--- src/rtl/regwrite_decoder_sb.sv ---
`default_nettype none
// ============================================================================
//  Module   : regwrite_decoder_sb
//  Purpose  : Register-file write-port decoder with a pending-write
//             scoreboard. It turns the writeback address into one-hot write
//             enables, tracks in-flight destinations, and exposes busy flags
//             for the hazard unit.
//  Options  : REGWRITE_ZERO_REG_EN - ZERO_REG becomes a hardwired-zero
//             register. It is never written and never marked pending.
//  Revision : 1.0 - initial release
// ============================================================================
module regwrite_decoder_sb #(
  parameter  int ADDR_W   = 5,
  parameter  int ZERO_REG = 31,
  parameter  int CNT_W    = ADDR_W + 1,
  localparam int NUM_REGS = 2**ADDR_W
) (
  input  logic                clk,
  input  logic                reset,
  input  logic                RegWrite,
  input  logic [ADDR_W-1:0]   select,
  output logic [NUM_REGS-1:0] enabler,
  input  logic                issue_valid,
  input  logic [ADDR_W-1:0]   issue_reg,
  output logic                issue_ready,
  input  logic [ADDR_W-1:0]   rd_a,
  input  logic [ADDR_W-1:0]   rd_b,
  output logic                busy_a,
  output logic                busy_b,
  output logic [NUM_REGS-1:0] pending,
  output logic [CNT_W-1:0]    pend_cnt
);

`ifdef REGWRITE_ZERO_REG_EN
  localparam bit c_zero_en = 1'b1;
`else
  localparam bit c_zero_en = 1'b0;
`endif

  // Bits excluded from writes and from scoreboard tracking.
  localparam logic [NUM_REGS-1:0] c_zero_mask =
    c_zero_en ? (NUM_REGS'(1) << ZERO_REG) : '0;

  logic [NUM_REGS-1:0] w_sel_hit;
  logic [NUM_REGS-1:0] w_iss_hit;
  logic [NUM_REGS-1:0] w_wb_clr;
  logic [NUM_REGS-1:0] w_issue_set;
  logic [NUM_REGS-1:0] w_pending_nxt;
  logic                w_accept;
  logic                w_set_new;
  logic                w_clr_old;

  logic [NUM_REGS-1:0] r_pending;
  logic [CNT_W-1:0]    r_cnt;

  // One address comparator per register for the writeback and issue indices.
  generate
    for (genvar i = 0; i < NUM_REGS; i++) begin : g_dec
      assign w_sel_hit[i] = (select    == ADDR_W'(i));
      assign w_iss_hit[i] = (issue_reg == ADDR_W'(i));
    end
  endgenerate

  // Writeback enables: gated by RegWrite, suppressed during reset.
  always_comb begin
    w_wb_clr = '0;
    if (RegWrite && !reset) begin
      w_wb_clr = w_sel_hit & ~c_zero_mask;
    end
  end

  assign enabler = w_wb_clr;

  // A WAW on an in-flight register stalls, unless that register retires now.
  assign issue_ready = !reset && (!r_pending[issue_reg] || w_wb_clr[issue_reg]);
  assign w_accept    = issue_valid && issue_ready;
  assign w_issue_set = w_accept ? (w_iss_hit & ~c_zero_mask) : '0;

  // Set wins over a same-cycle clear on the same register.
  assign w_pending_nxt = (r_pending & ~w_wb_clr) | w_issue_set;

  // At most one bit can rise and one can fall per cycle, so single flags suffice.
  assign w_set_new = |(w_issue_set & ~r_pending);
  assign w_clr_old = |(w_wb_clr & r_pending & ~w_issue_set);

  // Same-cycle writeback forwards, so a reader of a retiring register is not busy.
  assign busy_a = r_pending[rd_a] & ~w_wb_clr[rd_a];
  assign busy_b = r_pending[rd_b] & ~w_wb_clr[rd_b];

  // Scoreboard and its population count advance together every edge.
  always_ff @(posedge clk) begin
    if (reset) begin
      r_pending <= '0;
      r_cnt     <= '0;
    end else begin
      r_pending <= w_pending_nxt;
      r_cnt     <= r_cnt + CNT_W'(w_set_new) - CNT_W'(w_clr_old);
    end
  end

  assign pending  = r_pending;
  assign pend_cnt = r_cnt;

endmodule
`default_nettype wire

--- config.mk ---
export PLATFORM = ihp-sg13g2
export DESIGN_NAME = regwrite_decoder_sb
export DESIGN_NICKNAME = d
export VERILOG_FILES = /design/src/rtl/regwrite_decoder_sb.sv
export SDC_FILE = /design/constraint.sdc
export NUM_CORES = 1
export LEC_CHECK = 0
export BUFFER_PORTS_ARGS = -buffer_cell sg13g2_buf_4
export CAP_MARGIN = 25
export CORE_MARGIN = 22
export CORE_UTILIZATION = 40
export CTS_BUF_LIST = sg13g2_buf_4
export CTS_CLUSTER_DIAMETER = 80
export CTS_CLUSTER_SIZE = 6
export DETAILED_ROUTE_END_ITERATION = 12
export SYNTH_ARGS = -nofsm -noshare
export SYNTH_HDL_FRONTEND = slang
export SYNTH_SLANG_ARGS = --single-unit
--- constraint.sdc ---
create_clock -name clk -period 2.1 [get_ports clk]
set_clock_uncertainty 0.1 [all_clocks]
set_input_delay 0.42 -clock clk [delete_from_list [all_inputs] [get_ports clk]]
set_output_delay 0.42 -clock clk [all_outputs]
set_load 0.05 [all_outputs]
=== Yosys cells after proc, flatten, opt, wreduce, memory -nomap -nowiden ===
Index checks and enable logic that the tools add are counted.

* Flip-flop bits (word level): 38
* Word-level logic and storage cells: 105

* Add/sub/neg operators: 2
* $lt $le $gt $ge: 3
* Eq/ne operators: 62
* Muxes and demuxes: 14
* Bitwise logic cells: 12
* Reductions and logical operators: 10

{| class="wikitable"
|+ Operator list
! operator !! count
|-
| == test 5 bit, second input constant || 32
|-
| AND 32 bit || 4
|-
| inverter 32 bit || 3
|-
| == test 5 x 4 -> 1 bit, second input constant || 16
|-
| two-way mux 32 bit || 2
|-
| OR reduction 32 bit || 2
|-
| == test 5 x 3 -> 1 bit, second input constant || 8
|-
| OR 32 bit || 1
|-
| binary-select mux 1 bit (select 5 bit) || 6
|-
| == test 5 x 2 -> 1 bit, second input constant || 4
|-
| < comparator 5 x 6 -> 1 bit, second input constant || 3
|-
| == test 5 x 1 -> 1 bit, second input constant || 2
|-
| zero test 5 bit || 2
|-
| adder 6 x 1 -> 6 bit || 1
|-
| two-way mux 1 bit || 6
|-
| subtractor 6 x 1 -> 6 bit || 1
|-
| logical AND 1 bit || 3
|-
| AND 1 bit || 2
|-
| zero test 1 bit || 2
|-
| inverter 1 bit || 2
|-
| logical OR 1 bit || 1
|}

=== Depth between registers and ports, before layout ===
Gate-level depths: netlist (run 1).

* Depth after elaboration: 13
* Mapped depth: 16
* Depth with buffers taken out: 11

=== Least setup slack after synthesis (run 1) ===
Ideal clock, no wire load.

* Path kind: in2out
* From: in reset
* To: out issue_ready
* Arrival time: 2.162 ns
* Required time: 1.580 ns
* Path slack: -0.582 ns
* Cell stages on the path: 12
* Buffers on the path: 5
* Cells stage by stage: buf_8 nand2b_1 buf_4 nor4_2 a21oi_1 nand4_1 or3_1 buf_8 buf_4 buf_1 nand2_1 nor2_1

* Longest elaborated chain between the ends: 7

{| class="wikitable"
|+ RTL lines
! item !! RTL line !! source
|-
| start, declared || 19 || <nowiki>input logic reset,</nowiki>
|-
| zero test 1 bit || 67 || <nowiki>if (RegWrite && !reset) begin</nowiki>
|-
| logical AND 1 bit || 67 ||
|-
| two-way mux 32 bit || 67 ||
|-
| named net enabler[3] || 22 || <nowiki>output logic [NUM_REGS-1:0] enabler,</nowiki>
|-
| binary-select mux 1 bit (select 5 bit) || 75 || <nowiki>assign issue_ready = !reset && (!r_pending[issue_reg] || w_wb_clr[issue_reg]);</nowiki>
|-
| two-way mux 1 bit (not written as such) || 75 ||
|-
| logical OR 1 bit || 75 ||
|-
| logical AND 1 bit || 75 ||
|-
| end, declared || 25 || <nowiki>output logic issue_ready,</nowiki>
|}

The timed path passes the listed nets, and every way through them passes these cells. The select of a mux whose other input is x is not followed.

=== Worst setup path in the final report (run 1) ===
* From: in reset
* To: out busy_b

* Longest elaborated chain between the ends: 7

{| class="wikitable"
|+ RTL lines
! item !! RTL line !! source
|-
| zero test 1 bit || 67 ||
|-
| logical AND 1 bit || 67 ||
|-
| two-way mux 32 bit || 67 ||
|-
| binary-select mux 1 bit (select 5 bit) || 88 || <nowiki>assign busy_b = r_pending[rd_b] & ~w_wb_clr[rd_b];</nowiki>
|-
| two-way mux 1 bit (not written as such) || 88 ||
|-
| inverter 1 bit || 88 ||
|-
| AND 1 bit || 88 ||
|-
| end, declared || 29 || <nowiki>output logic busy_b,</nowiki>
|}

Every way passes these cells. The select of a mux whose other input is x is not followed.

==> metrics, run 1 <==
Placeable Area 18880 um^2; pins over their fanout limit 0; Overall Global Routing Usage 11.13%; Final min period 2.503 ns; Ports 97; DRC viols 0; Worst EP arrival 1.98 ns; reg2reg setup slack -0.05 ns; Placed Area 11070 um^2; clock root buffer buf_4; H-tree depth 3; largest net degree at the start of global routing 9; static leakage 510.7 nW; clk buf depth 2; Max Fclk 399.6 MHz; first-pass GRT wire length 41880 um; commonest cells after routing, fill and taps aside 260 x buf_1, 107 x buf_4, 78 x nand2_1, 62 x a21oi_1, 59 x nor2_1; RD Place Congestion 0.5539; Vias 6133; Post-Synthesis Cell Area between 7000 and 8000 um^2; synth top area cells dfrbpq_1 24%, mux4_1 13%, a21oi_1 8.4%, nand2_1 7.7%, nor2_1 6.1%; Synth Area per Inst between 10 and 15 um^2; number of core rows 36; Max Slew Vio Count 0; Port Buf Inserts 96; endpoints failing hold 0; Post-Synthesis Cells 569; Die Ht about 180 um; Synth cell types 38; Critical Path End Type output port; most common cell after layout, fill and taps aside buf_1; Antenna Nets Post-Route 0; Clock Sinks 38; TritonRoute pass-1 iters 5; Min Hold Slack 0.2884 ns; Slew Limit Headroom between 80% and 90%; initial core utilization 40.97%; initial antenna violation count 0; Total Power 0.001743 W; max_cap viols 0; Util after Layout 63.18%; vias in the first global route 5910; Hold/Removal Path Class flip-flop to flip-flop; Synth top area share 24.07%; failing checks setup timing; DP HPWL 22970 um; TritonCTS clock tree done; Setup crit start kind input pin; CTS buffer count 9; Final Cell Area 11930 um^2; VDD IR max 2.100 mV; Die X 183.1 um; Filler cells roughly 1000; measured slew at the worst slew-check pin 0.2917 ns; WL final 28300 um; outcome complete, but fails checks; Worst Path Max Fanout 4; GRT overflow 0; critical path required time 1.58 ns; Yosys reg bits 38; Final #Nets roughly 1000; CTS clock-pin slew for the worst setup and hold paths 0.04 ns; final setup margin -0.4026 ns; hold_buf cts 0; number of warnings issued by yosys 1; sequential share of the synthesized area 24.07%; Yosys top cell by area dfrbpq_1; worst skew pair latency 0.24 ns; share of layout cells above drive strength 1 23.15%; final setup fails 12; critical path type input pin to output port; detail-routed via count per cell 6.201; fin crit share 119.2%; Layout area overhead 54.19%; tap cells 0; RSZ-0062 raised after global routing true; DIE AREA 33510 um^2; DRT iter0 DRCs 530; average wire per standard cell 28.61 um; pwr dens about 150 nW/um^2; diode count 0
==> final timing paths <==
check                                            start                     end  depth (start not counted)
worst max register to register   pending[5]$_SDFF_PP0_  pend_cnt[0]$_SDFF_PP0_                         15
worst min-delay path            pend_cnt[5]$_SDFF_PP0_  pend_cnt[5]$_SDFF_PP0_                          2
worst max-delay path                             reset                  busy_b                         14
worst min register to register  pend_cnt[5]$_SDFF_PP0_  pend_cnt[5]$_SDFF_PP0_                          2
==> layout make-up <==
cell class,count,area [um^2],share of cell area (%)
multi-input cells,458,5240,43.94
repair buffers,434,4347,36.45
flip-flops and latches,38,1862,15.61
tie cells,38,275.8,2.312
clock buffers,9,130.6,1.095
inverters,10,59.88,0.5021
clock inverters,2,10.89,0.09128
==> worst max-delay path, stage by stage <==
cell and delay (ns):
buf_16 0.06, nand2b_1 0.10, buf_8 0.09, nor3_2 0.07, buf_2 0.11, nand2_2 0.12
buf_8 0.11, buf_8 0.07, o21ai_1 0.19, mux4_1 0.22, mux2_1 0.10, mux4_1 0.19
inv_4 0.04, buf_16 0.08
==> synth_stat cells (all sizes together) <==
cell type	count
inv	10
or4	1
dfrbpq	38
nor4	17
or2	8
xnor2	3
a21oi	73
or3	5
and2	3
a21o	2
nand3	3
nand3b	2
a22oi	12
nor2	66
nor2b	10
mux4	26
tiehi	1
buf	62
xor2	2
nand4	7
nand2b	14
o21ai	46
and4	4
mux2	15
nand2	83
nor3	52
a221oi	4
==> per-layer routing <==
| layer | part of all wire, % | track usage, % | routed length, um |
|---|---|---|---|
| Metal3 | 45 | 17.63 | 12640 |
| Metal4 | 9.2 | 0.9448 | 2609 |
| Metal2 | 46 | 26.98 | 12950 |
| Metal5 | 0.33 | 0.1053 | 94 |
==> repair_timing <==
item | in CTS | in global routing
gates cloned | 0 | 0
resized for setup | 16 | 43
setup endpoints to repair | 12 | 13
pin swaps | 13 | 30
setup buffers | 45 | 18
==> report_power, final <==
part           internal [W]  switching, W
registers          0.000985    0.00000398
clock network      0.000161      0.000197
logic              0.000191      0.000205
==> registers in the layout, indices dropped and copies added, names as in the netlist <==
signal,count
pending,32
pend_cnt,6
==> per-stage QoR <==
stage | setup WS [ns] | setup TNS, ns | instances
floorplan | -0.4802 | -3.519 | 606
global placement | -0.5146 | -3.889 | 928
detailed placement | -0.5821 | -4.468 | 928
CTS | -0.3375 | -3.253 | 984
global route | -0.4656 | -4.201 | 989
finish | -0.4026 | -3.392 | 989
==> logic make-up (layout without fill, tap and decap cells) <==
group | Yosys count | in the layout | share of synthesized area (%)
XOR/XNOR | 5 | 5 | 0.9384
AND/OR/NAND/NOR | 275 | 275 | 31.81
flip-flops | 38 | 38 | 24.07
buffers and inverters | 72 | 455 | 9.970
AO/OA/AOI/OAI | 137 | 137 | 16.79
multiplexers | 41 | 41 | 16.33
other | 1 | 38 | 0.09384
Power figures use the tool's default switching activity.
==> run 2: changes to the inputs <==
- ABC_AREA: default -> 1
- RECOVER_POWER: default -> 50
==> metrics, run 2 <==
outcome complete, but fails checks; failing checks setup timing; internal power 0.001392 W; Yosys reg bits 38; measured slew at the worst slew-check pin 0.2540 ns; pins over their fanout limit 0; Util after Layout 65.24%; Antenna Nets Post-Route 0; Max Slew Vio Count 0; Final #Nets 1369; CTS buffer count 9; most common cell after layout, fill and taps aside buf_1; Worst path max stage delay 0.13 ns; number of core rows 38; Die Ht 189.5 um; Die X 189.5 um; clock root buffer buf_4; initial antenna violation count 0; commonest cells after routing, fill and taps aside 375 x buf_1, 139 x nand2_1, 115 x inv_1, 103 x nor2_1, 78 x nor2_2; first-pass GRT wire length 49170 um; CTS clock-pin slew for the worst setup and hold paths 0.04 ns; clk buf depth 2; Vias ~7500; Setup crit start kind input pin; clock power share between 15 and 20%; Slew Limit Headroom 89.87%; area of the multi-input gates 5741 um^2; sequential share of the synthesized area a little over a fifth; Post-Synthesis Cells 830; Hold/Removal Path Class flip-flop to flip-flop; diode count 0; Placeable Area 20820 um^2; TritonCTS clock tree done; number of flip-flops in the largest register 32; critical path required time 2.11 ns; Worst EP arrival between 2 and 3 ns; Max Fclk 349.3 MHz; synth top area cells dfrbpq_1 22%, nand2_1 16%, nor2_1 12%, a21oi_1 8.1%, inv_1 7.5%; switching power 0.0005538 W; fin crit share 136.3%; main flop type after synthesis dfrbpq_1; average wire per standard cell 24.49 um; VDD IR max 6.606 mV; Sequential cell area 1862 um^2; endpoints failing hold 0; Synth top area share 21.98%; Layout area overhead 60.42%; Synth cell types 29; DP HPWL 25730 um; DRT iter0 DRCs 601; share of layout cells above drive strength 1 22.30%; leading cell types by count after synthesis 190 x nand2_1, 143 x nor2_1, 117 x inv_1, 76 x a21oi_1, 57 x nand3_1; number of warnings issued by yosys 1; static leakage 532.0 nW; cell mode on critical path buf_1; WL final 32930 um; RSZ-0062 raised after global routing true; Final min period ~2.9 ns; final setup margin -0.7629 ns; Port Buf Inserts 96; part of the power in registers between 50% and 60%; slowest CP cell nor2_2; Filler cells around 1200; H-tree depth 3; Synth Area per Inst 10.20 um^2; top-count cell post-synth nand2_1; TritonRoute pass-1 iters 4; Worst Path Max Fanout 6; pre-CTS setup slack -0.9838 ns; Yosys top cell by area dfrbpq_1; largest net degree at the start of global routing 9; GRT overflow 0; RD Place Congestion 0.5702; Switching Fraction 28.45%; Ports 97; logic gate share of total power 27.8%; pwr dens 143.3 nW/um^2; worst skew pair latency 0.25 ns; Buf/Inv on CP 22; final setup fails 13; family with the most delay on the worst path buffers and inverters; detail-routed via count per cell 5.609; DIE AREA 35910 um^2; max_cap viols 0; Overall Global Routing Usage 12.19%; tap cells 0; critical path type input pin to flip-flop; Post-Synthesis Cell Area 8468 um^2; DRC viols 0; Clock Sinks 38; initial core utilization 40.67%; Critical Path End Type flip-flop; vias in the first global route between 7000 and 8000; Setup TNS -7.294 ns; hold_buf cts 0
==> run 2: cell types whose count changed after synthesis, moves of 18 or more <==
cell	delta
nand2_1	+108
inv_1	+107
nor2_1	+78
nand3_1	+54
nor2_2	+37
nor3_1	-30
mux4_1	-26
nand4_1	+18
==> run 2: area by class of cell <==
class / instances / share of cell area [%]
multi-input combinational: 633 / 42.26
clock buffer: 9 / 0.9617
tie: 38 / 2.030
clock inverter: 2 / 0.08014
sequential: 38 / 13.70
timing repair buffer: 501 / 35.66
inverter: 124 / 5.303
==> run 2: kinds of logic (layout without fill, tap and decap cells) <==
logic type | Yosys count | after routing | share of synthesized area [%]
AO/OA/AOI/OAI | 129 | 129 | 14.14
other | 1 | 38 | 0.08571
AND/OR/NAND/NOR | 498 | 498 | 48.17
buffers and inverters | 158 | 636 | 14.59
XOR/XNOR | 6 | 6 | 1.029
flip-flops | 38 | 38 | 21.98
==> run 2: metal layers <==
layer,wire length (um),vias up,GRT usage (%)
Metal1,-,3659,-
Metal2,14550,3309,29.53
Metal3,14230,564,18.58
Metal4,4113,12,2.172
Metal5,42,-,0
==> run 2: timing repair <==
item,in CTS,in global routing
gates resized for setup,81,71
setup endpoints to repair,9,17
pin swaps,44,32
setup buffers,121,25
gates cloned,0,0
==> run 2: power groups by stage <==
stage                     registers [W]  clock network [W]  logic (W)
final                           0.00102           0.000382   0.000542
after global routing            0.00102           0.000420   0.000579
after CTS                       0.00102           0.000384   0.000514
after detailed placement        0.00104                  0   0.000455
after global placement          0.00104                  0   0.000452
after floorplan                 0.00107                  0   0.000253
==> run 2: stage by stage <==
stage	hold WS [ns]	power, W	instances	area (um^2)
after detailed placement	0.2342	0.001494	1224	12010
final	0.2846	0.001946	1345	13580
after floorplan	0.3427	0.001324	867	8800
after global routing	0.3118	0.002024	1345	13580
after global placement	0.2337	0.001491	1224	12010
after CTS	0.2729	0.001922	1352	13550
==> run 2: final timing paths <==
path	depth (start not counted)	slack, ns	start	to
min	2	0.28	pend_cnt[5]$_SDFF_PP0_	pend_cnt[5]$_SDFF_PP0_
max reg2reg	31	-0.53	pending[18]$_SDFF_PP0_	pending[7]$_SDFF_PP0_
min reg2reg	2	0.28	pend_cnt[5]$_SDFF_PP0_	pend_cnt[5]$_SDFF_PP0_
max	33	-0.76	reset	pending[7]$_SDFF_PP0_
==> run 2: worst reg2reg max path, delay by kind of cell, from the launching register on <==
family / cells / stage delay [ns]
AOI/OAI and AO/OA: 1 / 0.06
buffers and inverters: 19 / 1.38
DFF: 1 / 0.19
and+or+nand+nor: 11 / 0.76
